**src/rtl/mux_tree_if.sv**
```systemverilog
// Handshake bundle between the parallel producers, the mux tree and the serial consumer.
// master drives the channel data and output-side ready; slave is the mux tree itself.
interface mux_tree_if #(
    parameter int W = 8,
    parameter int N = 8
);
    localparam int L = $clog2(N);

    logic [N*W-1:0] in_data;
    logic [L-1:0]   in_sel;
    logic           mode;
    logic           in_valid;
    logic           in_ready;
    logic [W-1:0]   out_data;
    logic [L-1:0]   out_sel;
    logic           out_valid;
    logic           out_ready;

    modport master (
        output in_data, in_sel, mode, in_valid, out_ready,
        input  in_ready, out_data, out_sel, out_valid
    );

    modport slave (
        input  in_data, in_sel, mode, in_valid, out_ready,
        output in_ready, out_data, out_sel, out_valid
    );
endinterface

```
**src/rtl/mux_tree_pipe.sv**
```systemverilog
// Pipelined N:1 mux tree, one registered level per cycle, valid/ready flow control
// with a global advance, plus a scan mode where an internal counter drives the select.
module mux_tree_pipe #(
    parameter int W = 8,
    parameter int N = 8
) (
    input logic       clk,
    input logic       rst,
    mux_tree_if.slave bus
);
    localparam int L     = $clog2(N);
    localparam int NODES = N - 1;

    // All tree levels packed back to back: level k starts at node N - (N >> k).
    logic [NODES*W-1:0] tree_r;
    logic [NODES*W-1:0] tree_nxt_s;
    logic [L-1:0]       sel_r [L];
    logic [L-1:0]       valid_r;
    logic [L-1:0]       valid_nxt_s;
    logic [L-1:0]       scan_cnt_r;
    logic [L-1:0]       eff_sel_s;
    logic               adv_s;
    logic               accept_s;

    assign adv_s    = bus.out_ready | ~valid_r[L-1];
    assign accept_s = bus.in_valid & adv_s;

    // Select source for the beat entering stage 0.
    always_comb begin
        eff_sel_s = bus.in_sel;
        if (bus.mode) begin
            eff_sel_s = scan_cnt_r;
        end else begin
            eff_sel_s = bus.in_sel;
        end
    end

    generate
        for (genvar k = 0; k < L; k++) begin : g_lvl
            localparam int DST = N - (N >> k);
            localparam int CNT = N >> (k + 1);
            for (genvar j = 0; j < CNT; j++) begin : g_node
                if (k == 0) begin : g_first
                    assign tree_nxt_s[(DST+j)*W +: W] = eff_sel_s[0]
                        ? bus.in_data[(2*j+1)*W +: W]
                        : bus.in_data[(2*j)*W +: W];
                end else begin : g_inner
                    localparam int SRC = N - (N >> (k - 1));
                    // Each level steers with its own beat's select copy, not the live input.
                    assign tree_nxt_s[(DST+j)*W +: W] = sel_r[k-1][k]
                        ? tree_r[(SRC+2*j+1)*W +: W]
                        : tree_r[(SRC+2*j)*W +: W];
                end
            end
        end

        if (L == 1) begin : g_valid_one
            assign valid_nxt_s = accept_s;
        end else begin : g_valid_many
            assign valid_nxt_s = {valid_r[L-2:0], accept_s};
        end
    endgenerate

    // Pipeline registers: whole tree shifts together on advance, bubbles included.
    always_ff @(posedge clk) begin
        if (rst) begin
            tree_r  <= '0;
            valid_r <= '0;
            for (int k = 0; k < L; k++) begin
                sel_r[k] <= '0;
            end
        end else if (adv_s) begin
            tree_r   <= tree_nxt_s;
            valid_r  <= valid_nxt_s;
            sel_r[0] <= eff_sel_s;
            for (int k = 1; k < L; k++) begin
                sel_r[k] <= sel_r[k-1];
            end
        end
    end

    // Scan counter advances only on accepted beats taken in scan mode; wraps naturally.
    always_ff @(posedge clk) begin
        if (rst) begin
            scan_cnt_r <= '0;
        end else if (accept_s && bus.mode) begin
            scan_cnt_r <= scan_cnt_r + L'(1'b1);
        end
    end

    assign bus.in_ready  = adv_s;
    assign bus.out_data  = tree_r[(N-2)*W +: W];
    assign bus.out_sel   = sel_r[L-1];
    assign bus.out_valid = valid_r[L-1];
endmodule

```
**src/flat_wrapper.sv**
```systemverilog
// flat-port wrapper written by rule: the top's interface ports become plain ports
module mux_tree_pipe_flat 
#(
    parameter int W = 8,
    parameter int N = 8
)
  (clk, rst, bus_in_data, bus_in_sel, bus_mode, bus_in_valid, bus_out_ready, bus_in_ready, bus_out_data, bus_out_sel, bus_out_valid);
  mux_tree_if #(.W(W), .N(N)) bus_i ();
  input logic clk;
  input logic rst;
  input wire logic [$bits(bus_i.in_data)-1:0] bus_in_data;
  input wire logic [$bits(bus_i.in_sel)-1:0] bus_in_sel;
  input wire logic [$bits(bus_i.mode)-1:0] bus_mode;
  input wire logic [$bits(bus_i.in_valid)-1:0] bus_in_valid;
  input wire logic [$bits(bus_i.out_ready)-1:0] bus_out_ready;
  output wire logic [$bits(bus_i.in_ready)-1:0] bus_in_ready;
  output wire logic [$bits(bus_i.out_data)-1:0] bus_out_data;
  output wire logic [$bits(bus_i.out_sel)-1:0] bus_out_sel;
  output wire logic [$bits(bus_i.out_valid)-1:0] bus_out_valid;
  assign bus_i.in_data = bus_in_data;
  assign bus_i.in_sel = bus_in_sel;
  assign bus_i.mode = bus_mode;
  assign bus_i.in_valid = bus_in_valid;
  assign bus_i.out_ready = bus_out_ready;
  assign bus_in_ready = bus_i.in_ready;
  assign bus_out_data = bus_i.out_data;
  assign bus_out_sel = bus_i.out_sel;
  assign bus_out_valid = bus_i.out_valid;
  mux_tree_pipe #(.W(W), .N(N)) u_core (.clk(clk), .rst(rst), .bus(bus_i));
endmodule
```
**config.mk**
```make
export PLATFORM = ihp-sg13g2
export DESIGN_NAME = mux_tree_pipe_flat
export DESIGN_NICKNAME = d
export VERILOG_FILES = /design/src/rtl/mux_tree_if.sv /design/src/rtl/mux_tree_pipe.sv /design/src/flat_wrapper.sv
export SDC_FILE = /design/constraint.sdc
export NUM_CORES = 1
export LEC_CHECK = 0
export ABC_CLOCK_PERIOD_IN_PS = 2340
export BUFFER_PORTS_ARGS = -buffer_cell sg13g2_buf_2
export CELL_PAD_IN_SITES_DETAIL_PLACEMENT = 1
export CELL_PAD_IN_SITES_GLOBAL_PLACEMENT = 1
export CORE_ASPECT_RATIO = 0.8
export CORE_MARGIN = 18
export CORE_UTILIZATION = 30
export DETAILED_ROUTE_END_ITERATION = 8
export PLACE_DENSITY = 0.6
export SYNTH_ARGS = -nofsm -noshare
export SYNTH_HDL_FRONTEND = slang
export SYNTH_SLANG_ARGS = --single-unit
```
**constraint.sdc**
```tcl
create_clock -name clk -period 2.34 [get_ports clk]
set_input_delay 0.702 -clock clk [delete_from_list [all_inputs] [get_ports clk]]
set_output_delay 0.702 -clock clk [all_outputs]
set_load 0.01 [all_outputs]
```
Word-level counts from Yosys, hierarchy flattened
Memories as Yosys holds them, arrays and structs flattened.
Index checks and enable logic that the tools add are counted.

storage, ports and cells
  word-level logic and storage cells = 28
  RAM bits = 9
  memories kept = 1
  register bits = 62
  output and inout port bits = 13

memory list
  memory        words  bits a word  rd ports  clocked after Yosys merged registers in  write ports  RTL line             RTL
  u_core.sel_r  3      3            3         0                                        3            mux_tree_pipe.sv:17  logic [L-1:0] sel_r [L];

operators by class
  reduce and logical (&&, ||, !) cells = 1
  bitwise logic cells = 6
  multiplexer cells = 16
  add/subtract/negate cells = 1

operators with widths
  cell                                          count
  2-to-1 mux 8 bit                              7
  2-to-1 mux 3 bit                              4
  2-to-1 mux 1 bit                              5
  bitwise OR 1 bit                              4
  adder 3 x 1 -> 3 bit (second input constant)  1
  bitwise AND 1 bit                             1
  logical AND 1 bit                             1
  NOT 1 bit                                     1

Logic depth before layout (Yosys ltp)
Gate-level depths: netlist of the first run.

  word-level depth = 6
  gate-level depth with buffers = 6
  mapped depth without buffers = 4

Least setup slack after synthesis of the first run
No wires, ideal clock.

  kind = input-to-output
  start point = in bus_out_ready
  end point = out bus_in_ready
  arrival time = 1.033 ns
  cell stages on the path = 4
  data required time = 1.638 ns
  setup slack = 0.605 ns
  cells stage by stage = nor2b_1 buf_2 inv_4 buf_1

on the way
  cells in the longest elaborated chain, start to end = 1

RTL lines
  what                RTL line             RTL
  start: declaration  flat_wrapper.sv:15   input wire logic [$bits(bus_i.out_ready)-1:0] bus_out_ready;
  bitwise OR 1 bit    mux_tree_pipe.sv:25  assign adv_s = bus.out_ready | ~valid_r[L-1];
  end: declaration    flat_wrapper.sv:16   output wire logic [$bits(bus_i.in_ready)-1:0] bus_in_ready;

Every way passes these cells.

Final worst setup path of the first run
Same ends and word-level chain as after synthesis.

==> flow_results.org, run 1 <==
** Outcome
- Failing checks :: fanout limit
- Status :: finished with violations

** Worst setup path
- Broken down by cell family, the worst path's largest delay share belongs to buffers and inverters.
- Buffers & Inverters on Critical Path :: 3
- By instance count, the cell type seen most on the critical path is sg13g2_buf_2.
- Data on the critical path arrives at its endpoint at 1.14 ns.
- Kind of capture point of the worst setup path :: output pin
- In this run the worst path has a maximum fanout of 7.
- Worst Reg-to-Reg Cells :: 7
- Required time reported for the critical path endpoint :: 1.64 ns
- Chain of cells forming the critical path :: buf_2, nor2b_1, inv_4, buf_2
- On the worst path, the slowest cell contributes a delay of 0.19 ns.
- Worst Setup Start Kind :: input pin
- Cell at the slowest stage of the critical path :: sg13g2_nor2b_1
- Path type of the worst setup path :: input pin to output pin
- Cell count along the critical path :: 4

** Yosys
- Predominant post-synthesis flop cell :: sg13g2_dfrbpq_1
- Number of synthesized register bits :: 71
- Multiplexer share of the synthesized area :: 12.2%
- After synthesis, the netlist uses 22 different library cells.
- The cell area that synthesis handed to floorplanning was 6750 sq um.
- Synthesis produced a netlist whose cell count is 373.
- Compound-cell area share of the yosys netlist :: 13.1%
- By area, the combinational part of the netlist is dominated by simple AND/OR/NAND/NOR gates.
- After Yosys synthesis, and, or, nand and nor cells account for 14.3% of the synthesized area.
- Sequential elements use 51.5% of the synthesized area.
- Cell types with the largest area share after synthesis :: sg13g2_dfrbpq_1, sg13g2_mux2_1, sg13g2_a21o_1
- For this run, the number of Yosys warnings is 1.
- The synthesized design spends more area on one cell type than any other, namely sg13g2_dfrbpq_1.
- Summing the areas of all xor and xnor instances in the mapped netlist gives 0% of the synthesized area.
- The synthesized design devotes to its leading area cell type 51.5% of total area.
- Most used standard cells in the synthesized netlist :: sg13g2_dfrbpq_1, sg13g2_mux2_1, sg13g2_a21o_1, sg13g2_buf_1, sg13g2_nand3_1
- Mean instance size in the synthesized netlist :: 18.1 sq um
- Most instantiated library cell after synthesis :: sg13g2_dfrbpq_1

** Timing
- Setup_tns :: 0 ns
- Unrepaired setup endpoints after global routing :: no
- Tcrit/Tclk final :: 78.5%
- Derived from the worst setup path, the maximum achievable clock frequency is 544 MHz.
- Hold is met by 0.285 ns.
- Setup-failing EPs final :: 0
- For the pin with the worst max-slew slack, the measured transition is 0.265 ns.
- Final number of hold-violating endpoints :: 0
- For the final database, setup skew stands at 0.0108 ns.
- Number of max-fanout violations in the final report :: 1
- Max_slew headroom :: 89.4%
- Max-slew violation total from the final report :: 0
- The worst path in the final design needs a cycle of 1.84 ns, including I/O delays and setup.

** Power and ir drop
- The analysis attributes to cell leakage a power of 842 nW.
- Flop pwr share :: 50.6%
- Pwr per Cell Area :: 398 nW/um^2
- Switching pwr :: 566 uW
- Overall power consumption after layout is estimated at 3.46 mW.
- Internal power comes to 2.89 mW.
- Worst vdd rail ir drop :: 4.69 mV
- Sw frac :: 16.4%
- Combinational cells account for 7.1% of the total power.
- In this run, the clock network consumes 42.3% of the power.

** Clock tree
- The H-tree was split into 4 levels.
- TritonCTS built the clock tree.
- In this run the deepest clock path goes through 2 buffers.
- Clk sink count :: 71
- Root cell of the clock tree :: sg13g2_buf_8
- Clock-pin slew was measured on the worst setup and hold paths at 0.03 ns.
- Post-CTS resize count :: 0
- Clock insertion delay at the later pin of the skew report :: 0.30 ns
- Number of buffers inserted to repair setup after CTS :: 0
- Clock tree synthesis inserted a total of 17 buffers.
- Hold-fix buffers at CTS :: 0

** Min path
- The min-delay analysis places its worst path in the category flop to flop.
- Instance count along the most critical hold path :: 2

** Finish
- Util after Layout :: 39.3%
- In the final design database the tool counted 619 nets.
- Design Area, Final :: 8680 sq um
- Area added between synthesis and finish :: 28.6%
- Share of layout cells above drive strength 1 :: 19.5%
- The repair_antennas step left the layout with diodes totalling 0.
- Counting the fill cells in the layout gives 1554.

** Placed design
- Routability-driven placement finished with a final weighted congestion of 0.538.
- Post-detail-place hpwl :: 11.1 mm
- Count of buffers inserted at the top-level ports :: 84
- The placed instances occupy a cell area of 7880 sq um.

** Drt
- Routed length on Metal2 :: 7.38 mm
- Detailed-route via count :: 2889
- After detailed routing, the average wire length per cell comes to 25.5 um.
- The first routing iteration left 59 violations.
- Signal routing reaches up to Metal4.
- The first detailed-routing pass ran for 4 iterations.
- Antenna viol nets, final :: 0
- The routed design uses 6.68 mm of Metal3 wire.
- Average vias per placed instance :: 5.21
- The final layout contains routed wiring with a total length of 14.1 mm.
- After detailed routing, the number of remaining DRC violations is 0.
- In the detailed route, the total length drawn on Metal4 is 36 um.

** Die
- Tap insertion was completed with 0 tapcells.
- Overall die width :: 204 um
- Die height :: 170 um
- For this configuration, the core starts out at a cell density of 30.5%.
- Die outline area :: 34700 sq um
- 85 I/O pins were placed.
- Site row count :: 35
- Std-Cell Core Area :: 22100 sq um

** GRT
- Summed over all layers, the global routing overflow is 0.
- Entering global routing, the biggest net connects 17 pins.
- The first global-routing pass estimated 22.0 mm of wire.
- Overall track demand over capacity in global routing :: 5.69%
- The via count of the first global-routing pass came to 3353.
- Number of antenna violations at the first check in global routing :: 0

** Flow run
- Max-cap violations in this run came to 0.
-- state kept, by name (all words and copies together) (netlist names) --
signal / flops
u_core.scan_cnt_r: 3
u_core.valid_r: 3
u_core.tree_r: 56
u_core.sel_r: 9
-- layout by cell type (no fill, tap or decap) --
| cell type | count |
|---|---|
| sg13g2_nand4_1 | 1 |
| sg13g2_buf_8 | 1 |
| sg13g2_tiehi | 71 |
| sg13g2_nor2_1 | 2 |
| sg13g2_nor2_2 | 1 |
| sg13g2_nand2_2 | 1 |
| sg13g2_a21oi_1 | 26 |
| sg13g2_inv_1 | 32 |
| sg13g2_nand3_1 | 28 |
| sg13g2_mux2_1 | 42 |
| sg13g2_a21o_1 | 32 |
| sg13g2_and3_1 | 12 |
| sg13g2_inv_4 | 1 |
| sg13g2_mux2_2 | 3 |
| sg13g2_dfrbpq_1 | 71 |
| sg13g2_buf_2 | 85 |
| sg13g2_buf_1 | 42 |
| sg13g2_nand2_1 | 19 |
| sg13g2_buf_16 | 16 |
| sg13g2_nor2b_1 | 19 |
| sg13g2_o21ai_1 | 27 |
| sg13g2_nor3_1 | 22 |
-- final timing paths --
| path | start | to | slack [ns] |
|---|---|---|---|
| setup / recovery | bus_out_ready | bus_in_ready | 0.50 |
| hold / removal | u_core.tree_r[52] | u_core.tree_r[52] | 0.29 |
| setup reg to reg | u_core.valid_r[2] | u_core.tree_r[6] | 1.02 |
| hold reg to reg | u_core.tree_r[52] | u_core.tree_r[52] | 0.29 |
-- power by group through the flow --
stage | Sequential (mW) | Clock [mW] | Combinational (mW)
final | 1.75 | 1.46 | 0.245
after global routing | 1.76 | 1.54 | 0.276
after CTS | 1.75 | 1.49 | 0.249
after detailed placement | 1.76 | 0 | 0.247
after global placement | 1.76 | 0 | 0.244
after floorplan | 1.76 | 0 | 0.181
-- through the flow --
step           setup WS [ns]  std cells
2_1_floorplan          0.605        443
3_3_place_gp           0.463        528
3_5_place_dp           0.443        528
4_1_cts                0.491        554
5_1_grt                0.464        554
6_report               0.502        554
-- routing by layer --
layer   up-vias  GRT usage [%]
Metal1     1612              -
Metal2     1266           13.4
Metal3       11           9.82
Metal4        0              0
Metal5        -              0
-- worst min-delay path, cell delays in order (launching register included) --
cell,delay [ns]
sg13g2_dfrbpq_1,0.17
sg13g2_nand3_1,0.04
sg13g2_o21ai_1,0.04
-- final cells by class --
| cell class | instances | area (sq um) | area share [%] |
|---|---|---|---|
| clock inverters | 9 | 49.0 | 0.565 |
| inverters | 24 | 136 | 1.57 |
| clock buffers | 17 | 749 | 8.64 |
| repair buffers | 127 | 1080 | 12.4 |
| tie cells | 71 | 515 | 5.94 |
| multi-input cells | 235 | 2670 | 30.8 |
| flip-flops and latches | 71 | 3480 | 40.1 |
-- logic make-up after synthesis --
kind of cell	after synthesis
simple gates	105
compound gates	85
flops	71
other cells	1
mux	45
buf+inv	66
Note: power is estimated with default switching activity, not from simulation.
==> run 2: changes to the inputs <==
ABC_AREA = 1   (was not set)
ABC_CLOCK_PERIOD_IN_PS = 1700   (was 2340)
PLACE_DENSITY = 0.62   (was 0.6)
clock period = 1.7 ns   (was 2.34 ns; I/O delays follow)
==> run 2 against run 1 <==
Net effect:
- the run still ends with fanout limit unresolved
- combinational power is 35% higher
- synthesized area is 1.1% higher
- sequential share of layout area is 1.2 points lower
- clock skew is 0.0066 ns lower
- hold slack better by 0.0023 ns
- design area is 3.2% higher
- sequential power is 39% higher
- core utilization is 1.0 points higher
- non-clock buffer count is 9 higher
==> flow_results.org, run 2 <==
** Timing
- Slew at the pin closest to its max-slew limit :: 0.236 ns
- Setup_tns :: 0 ns
- Setup-failing EPs final :: 0
- The number of endpoints with negative hold slack in the final report was 0.
- The max-fanout violation count is 1.
- After layout, the worst path uses 75.9% of the clock period.
- For this run, the top clock speed supported by timing is 775 MHz.
- Crit path time final :: 1.29 ns
- The number of pins exceeding their max-slew limit in the final report is 0.
- Max_slew headroom :: 90.6%
- Clock skew on the completed layout was measured at 0.00418 ns.
- Unrepaired setup endpoints after global routing :: no

** Yosys
- Most instantiated library cell after synthesis :: sg13g2_nand2_1
- Number of distinct library cell variants in the gate-level netlist after synthesis :: 17
- Cell taking the most area after synthesis :: sg13g2_dfrbpq_1
- After technology mapping, the gate count stands at 503.
- Cell types with the largest area share after synthesis :: sg13g2_dfrbpq_1, sg13g2_nand2_1, sg13g2_nand3_1
- After synthesis the cells add up to 6820 sq um.
- Share of the yosys chip area belonging to registers :: 51.0%
- Counting instances in the post-synthesis netlist gives the leading cell types as sg13g2_nand2_1, sg13g2_inv_1, sg13g2_dfrbpq_1, sg13g2_nand3_1, sg13g2_o21ai_1.
- Number of synthesized register bits :: 71
- Yosys warnings :: 1
- For this run, the leading register cell type out of synthesis is sg13g2_dfrbpq_1.
- In this run the biggest area consumer among cell types represents 51.0% of the synthesized area.
- Mean instance size in the synthesized netlist :: 13.6 sq um

** Clock tree
- After clock tree synthesis, the clock-pin slew on the worst setup and hold paths is 0.03 ns.
- The H-tree was split into 4 levels.
- Number of buffers added by the clock tree synthesis step :: 17
- Maximum buffer depth of the clock tree :: 2
- Hold-fix buffers at CTS :: 0
- Once the clock tree was built, the resizer swapped 0 gates to a different size.
- The number of setup buffers added after CTS is 0.
- The clock net in this run drives a total of 71 sinks.
- The clock reaches the later pin of the worst-skew pair after 0.29 ns.
- CTS placed an instance of sg13g2_buf_8 at the clock tree root.
- TritonCTS clock tree :: done

** GRT
- Wire length of the first global-routing pass :: 23.1 mm
- Global routing consumed, over all layers together, 5.90% of the routing resources.
- The number of antenna violations at the first check in global routing was 0.
- Overflow left after global routing :: 0
- The via count of the first global-routing pass came to 3729.
- Entering global routing, the biggest net connects 17 pins.

** Finish
- Ranked by flip-flop count, first place goes to u_core.tree_r.
- Number of antenna cells inserted :: 0
- Flip-flop count of the largest register after layout :: 56
- Nets :: 761
- After routing the design area is 8950 sq um.
- Share of layout cells above drive strength 1 :: 16.5%
- Commonest non-fill, non-tap cell in the layout :: sg13g2_nand2_1
- Area added between synthesis and finish :: 31.2%
- Leading cell types in the layout, fill and taps excluded :: sg13g2_nand2_1, sg13g2_inv_1, sg13g2_buf_2
- Biggest regs :: u_core.tree_r (56), u_core.sel_r (9)

** Power and ir drop
- Worst vdd rail ir drop :: 9.91 mV
- For this design the ratio of total power to cell area is 532 nW/um^2.
- The analysis attributes to net switching a power of 805 uW.
- Comb pwr share :: 6.9%
- Of the total power, registers draw 51.0%.
- After layout, the design draws a total of 4.76 mW.
- Net switching is 16.9% of the power.
- Internal power comes to 3.96 mW.
- Proportion of power drawn by the clock network :: 42.1%
- Summed over all cells, the static leakage comes to 811 nW.

** Die
- Well Taps :: 0
- In this run the standard cell core region covers 22200 sq um.
- The die is 205 um wide.
- Initial core utilization :: 30.7%
- The floorplan has 35 rows.
- The die covers 35000 sq um.
- For this design the top-level I/O count stands at 85.
- Die height :: 171 um

** Worst setup path
- The number of cells on the worst reg-to-reg path is 6.
- The critical path in this run is classified as input pin to output pin.
- Worst path arrival time :: 0.78 ns
- The worst register-to-register path ends at u_core.tree_r[8].
- Among all stages on the critical path, the largest delay is contributed by sg13g2_buf_2.
- For flop-to-flop paths, the worst setup slack is 0.64 ns.
- Required time reported for the critical path endpoint :: 1.19 ns
- In this run the worst path has a maximum fanout of 4.
- In this design, the stage delay of the slowest critical-path cell is 0.10 ns.
- Chain of cells forming the critical path :: buf_2, inv_2, nand2_2, buf_2
- STA classifies the critical path startpoint as an input pin.
- Cell repeated most along the worst path :: sg13g2_buf_2
- Beginning of the worst register-to-register path :: u_core.valid_r[2]
- STA classifies the critical path endpoint as an output pin.

** Drt
- The detail route stage leaves a number of antenna-violating nets equal to 0.
- Routed Wire Length :: 14.6 mm
- Final routed wire length divided by cell count :: 21.0 um
- The first TritonRoute pass finished after 4 iterations.
- Average vias per placed instance :: 4.74
- The first routing iteration left 120 violations.
- Number of remaining DRC errors :: 0
- Detailed routing inserted a total of 3297 vias.

** Flow run
- The tool flagged a number of max-cap violations equal to 0.

** Min path
- Worst-case hold path end point :: u_core.sel_r[0][6]
- Worst min-delay path startpoint :: u_core.sel_r[0][3]
- The path class of the tightest hold or removal check is flop to flop.
- Instance count along the most critical hold path :: 2

** Placed design
- The wire-length estimate of the detail-placed layout is 11.8 mm.
- Total cell area at the placement stage :: 8150 sq um
- Count of buffers inserted at the top-level ports :: 84
- At the end of routability-driven placement, the weighted congestion stood at 0.538.

** Outcome
- The flow ran to the end, but the final reports show violations.
- Failing checks :: fanout limit
-- run 2: final cells by class --
| type | count | area [sq um] |
|---|---|---|
| Fill cell | 1647 | 13300 |
| Sequential cell | 71 | 3480 |
| Multi-Input combinational cell | 302 | 2510 |
| Timing Repair Buffer | 136 | 1160 |
| Clock buffer | 17 | 749 |
| Tie cell | 71 | 515 |
| Inverter | 90 | 494 |
| Clock inverter | 9 | 49.0 |
-- run 2: power by group through the flow --
| stage | sequential, mW | combinational (mW) | clock [mW] |
|---|---|---|---|
| final | 2.43 | 0.330 | 2.01 |
| after global routing | 2.44 | 0.382 | 2.12 |
| after CTS | 2.43 | 0.335 | 2.05 |
| after detailed placement | 2.45 | 0.332 | 0 |
| after global placement | 2.45 | 0.323 | 0 |
| after floorplan | 2.43 | 0.210 | 0 |
-- run 2: logic make-up (layout without fill, tap and decap cells) --
family	after synthesis	after routing	synth area share, %
and+or+nand+nor	237	237	28.2
buffers and inverters	129	252	12.1
DFF	71	71	51.0
AOI/OAI and AO/OA	65	65	8.64
other	1	71	0.106
-- run 2: critical path: cells and delay by family --
family | cells | cell delay, ns
buf+inv | 3 | 0.19
simple gates | 1 | 0.07
-- run 2: worst max-delay path by stage --
| stage | start | to | slack, ns | cells after the start |
|---|---|---|---|---|
| floorplan | bus_out_ready | u_core.tree_r[26] | 0.56 | 8 |
| global placement | bus_mode | u_core.tree_r[26] | 0.28 | 9 |
| global route | bus_out_ready | bus_in_ready | 0.38 | 4 |
| detailed placement | bus_mode | u_core.tree_r[5] | 0.25 | 8 |
| CTS | bus_out_ready | bus_in_ready | 0.41 | 4 |
| finish | bus_out_ready | bus_in_ready | 0.41 | 4 |
-- run 2: routing by layer --
layer	part of all wire [%]	vias to the layer above	global-route usage [%]	routed length, um
Metal5	0	-	0	0
Metal4	0.18	0	0	26
Metal3	44	11	9.45	6440
Metal2	56	1384	14.8	8120
Metal1	-	1902	-	-
-- run 2: stage by stage --
stage          utilization (%)  hold WS, ns  cells  setup slack, ns
2_1_floorplan                -        0.268    573            0.560
3_3_place_gp              36.7        0.280    670            0.284
3_5_place_dp              36.7        0.283    670            0.249
4_1_cts                   40.3        0.291    696            0.408
5_1_grt                   40.3        0.308    696            0.383
6_report                  40.3        0.288    696            0.410
==> run 3: changes to the inputs <==
ABC_AREA = 0   (was 1)
ABC_CLOCK_PERIOD_IN_PS = 1290   (was 1700)
PLACE_DENSITY = 0.6   (was 0.62)
clock period = 1.29 ns   (was 1.7 ns; I/O delays follow)
==> run 3 against run 2 <==
Net effect:
- the flow still finishes with violations (fanout limit)
- critical path depth is the same
- die area shrank 0.88%
- core utilization grew 0.12 points
- sequential share of layout area grew 0.10 points
- setup slack lost 0.33 ns
- global-route usage shrank 0.075 points
- via count shrank 10%
- clock-buffer cell count is the same
- flip-flop and latch count is the same
- critical path type is now flop to output pin
==> flow_results.org, run 3 (synthesis gave the netlist of run 1 again) <==
** GRT
- Entering global routing, the biggest net connects 17 pins.
- For this run the aggregate overflow at the end of global routing stands at 0.
- Via count of the first global-routing pass :: 3420
- The number of antenna violations at the first check in global routing came to 0.
- Overall track demand over capacity in global routing :: 5.83%
- Wire length of the first global-routing pass :: 22.4 mm

** Drt
- Using the TritonRoute via totals, the vias-per-cell ratio works out to 5.26.
- Final routed wire length divided by cell count :: 25.5 um
- After detailed routing, the total wire length is 14.3 mm.
- Number of DRC violations after detailed-routing iteration 0 :: 105
- Detailed-route via count :: 2952
- DRT Pass-1 Iters :: 4
- Antenna viol nets, final :: 0
- Number of remaining DRC errors :: 0

** Timing
- The max-fanout violation count is 1.
- The number of pins exceeding their max-slew limit in the final report came to 0.
- Final number of hold-violating endpoints :: 0
- Counting I/O delays and the setup requirement, the final critical path takes 1.21 ns.
- Of the available clock period, the critical path in the final layout requires 94.1%.
- For the final routed database, the setup TNS stands at 0 ns.
- At the pin with the least slew margin, the transition time is 0.213 ns.
- Setup repair after global routing left no endpoint under its margin.
- F_max :: 824 MHz
- Setup-failing EPs final :: 0
- Final Hold Slack :: 0.287 ns
- Headroom to the max-slew limit came out at 91.5%.
- Worst clock skew :: 0.0120 ns

** Worst setup path
- Worst Setup Start Kind :: flop
- Worst path top cell family by delay :: buffers and inverters
- Kind of capture point of the worst setup path :: output pin
- The critical path contains buffers and inverters numbering 3 combined.
- The critical path crosses 4 cells after its start point.
- Required time reported for the critical path endpoint :: 0.90 ns
- Cell at the slowest stage of the critical path :: sg13g2_dfrbpq_1
- Walking the worst path, the cells encountered are nor2b_2, buf_8, inv_4, buf_2.
- For this run, the slowest stage of the critical path takes 0.18 ns.
- In this run the worst path has a maximum fanout of 8.
- Worst Reg-to-Reg Cells :: 5
- Path type of the worst setup path :: flop to output pin
- For the worst setup path, the data arrival time is 0.83 ns.

** Finish
- Nets :: 626
- The number of antenna diodes in the final layout is 0.
- The register with the most flip-flops in the layout has 56 of them.
- Biggest regs :: u_core.tree_r (56), u_core.sel_r (9)
- Of the cells placed in the final design, the portion with a size suffix greater than 1 is 23.2%.
- Ranked by flip-flop count, first place goes to u_core.tree_r.
- The finished cells cover 8930 sq um.
- Commonest non-fill, non-tap cell in the layout :: sg13g2_buf_2
- Cells fill 40.4% of the core in the end.
- From synthesis to final layout, the design area changed by 32.3%.
- Leading cell types in the layout, fill and taps excluded :: sg13g2_buf_2, sg13g2_dfrbpq_1, sg13g2_tiehi

** Clock tree
- CTS placed an instance of sg13g2_buf_8 at the clock tree root.
- CTS H-Tree Depth :: 4
- Number of buffers added by the clock tree synthesis step :: 17
- Clock insertion delay at the later pin of the skew report :: 0.30 ns
- In this run the deepest clock path goes through 2 buffers.
- TritonCTS built the clock tree.
- Clock tree synthesis found a total of 71 sinks.
- Number of buffers inserted to repair setup after CTS :: 0
- Clock slew at reported path FFs :: 0.03 ns

** Power and ir drop
- Cell internal power dissipation :: 5.28 mW
- Sw frac :: 16.5%
- Worst vdd rail ir drop :: 9.33 mV
- The clock network accounts for 42.1% of the total power.
- Switching pwr :: 1.04 mW
- In this run the static leakage power is 835 nW.
- Comb pwr share :: 7.7%
- Dividing total power by cell area gives a power density of 708 nW/um^2.
- Flop pwr share :: 50.2%

** Die
- Die outline area :: 34700 sq um
- Overall die width :: 204 um
- Std-Cell Core Area :: 22100 sq um
- Measured along the y axis, the die boundary spans 170 um.
- Site row count :: 35
- During I/O placement, the number of pins put on the boundary was 85.
- Initial core utilization :: 30.5%
- The flow inserted 0 tap cells.

** Min path
- The tightest min-delay check is of the input pin to flop type.
- The worst hold path was traced through 3 stages.

** Outcome
- The flow ran to the end, but the final reports show violations.
- Failing checks :: fanout limit

** Placed design
- Count of buffers inserted at the top-level ports :: 84
- Once placement finished, the instance area stood at 8130 sq um.
- Post-detail-place hpwl :: 11.3 mm
- Global placement routability congestion :: 0.530

** Flow run
- Max Cap Violations :: 0
[run 3: changes by cell type in the layout (fill, tap and decap cells not counted), moves of 31 or more]
| cell | previous run | this run |
|---|---|---|
| sg13g2_a21o_1 | 0 | 32 |
| sg13g2_inv_1 | 97 | 32 |
| sg13g2_o21ai_1 | 58 | 27 |
| sg13g2_nand2b_1 | 33 | 0 |
| sg13g2_mux2_1 | 0 | 42 |
| sg13g2_nand3_1 | 65 | 28 |
| sg13g2_nand2_1 | 127 | 19 |
[run 3: layer usage]
| layer | track usage, % | wire length [um] | vias to the layer above |
|---|---|---|---|
| Metal5 | 0 | 0 | - |
| Metal4 | 0 | 53 | 0 |
| Metal3 | 10.2 | 6980 | 14 |
| Metal2 | 13.5 | 7270 | 1316 |
| Metal1 | - | - | 1622 |
[run 3: worst register-to-register path, delay by kind of cell, from the launching register on]
family,cells,stage delay (ns)
simple gates,2,0.26
flops,1,0.17
buf+inv,2,0.30
compound gates,1,0.14
[run 3: timing repair]
| action | 4_1_cts | 5_1_grt |
|---|---|---|
| hold endpoints to repair | 0 | 0 |
| setup endpoints to repair | 0 | 1 |
| hold buffers | 0 | 0 |
| gates resized for setup | 0 | 1 |
[run 3: layout make-up]
| class | instances | area (sq um) |
|---|---|---|
| clock buffers | 17 | 749 |
| clock inverters | 9 | 49.0 |
| flip-flops and latches | 71 | 3480 |
| inverters | 24 | 136 |
| repair buffers | 134 | 1320 |
| fillers | 1532 | 13200 |
| tie cells | 71 | 515 |
| multi-input cells | 235 | 2680 |
[run 3: power groups by stage]
stage / clock, mW / sequential [mW] / combinational [mW]
6_report: 2.66 / 3.17 / 0.486
5_1_grt: 2.83 / 3.19 / 0.540
4_1_cts: 2.72 / 3.18 / 0.492
3_5_place_dp: 0 / 3.20 / 0.489
3_3_place_gp: 0 / 3.20 / 0.482
2_1_floorplan: 0 / 3.18 / 0.328
[run 3: final timing paths]
kind | startpoint | slack, ns | end
max | u_core.valid_r[2] | 0.08 | bus_in_ready
min | bus_in_valid | 0.29 | u_core.valid_r[0]
max reg2reg | u_core.valid_r[2] | 0.30 | u_core.tree_r[21]
min reg2reg | u_core.tree_r[33] | 0.29 | u_core.tree_r[33]
[run 3: metrics by stage]
step	setup WS, ns	std cells	power [mW]
3_5_place_dp	0.0357	535	3.69
2_1_floorplan	0.185	443	3.51
4_1_cts	0.00483	561	6.39
6_report	0.0765	561	6.32
5_1_grt	0.00214	561	6.55
3_3_place_gp	0.0396	535	3.68
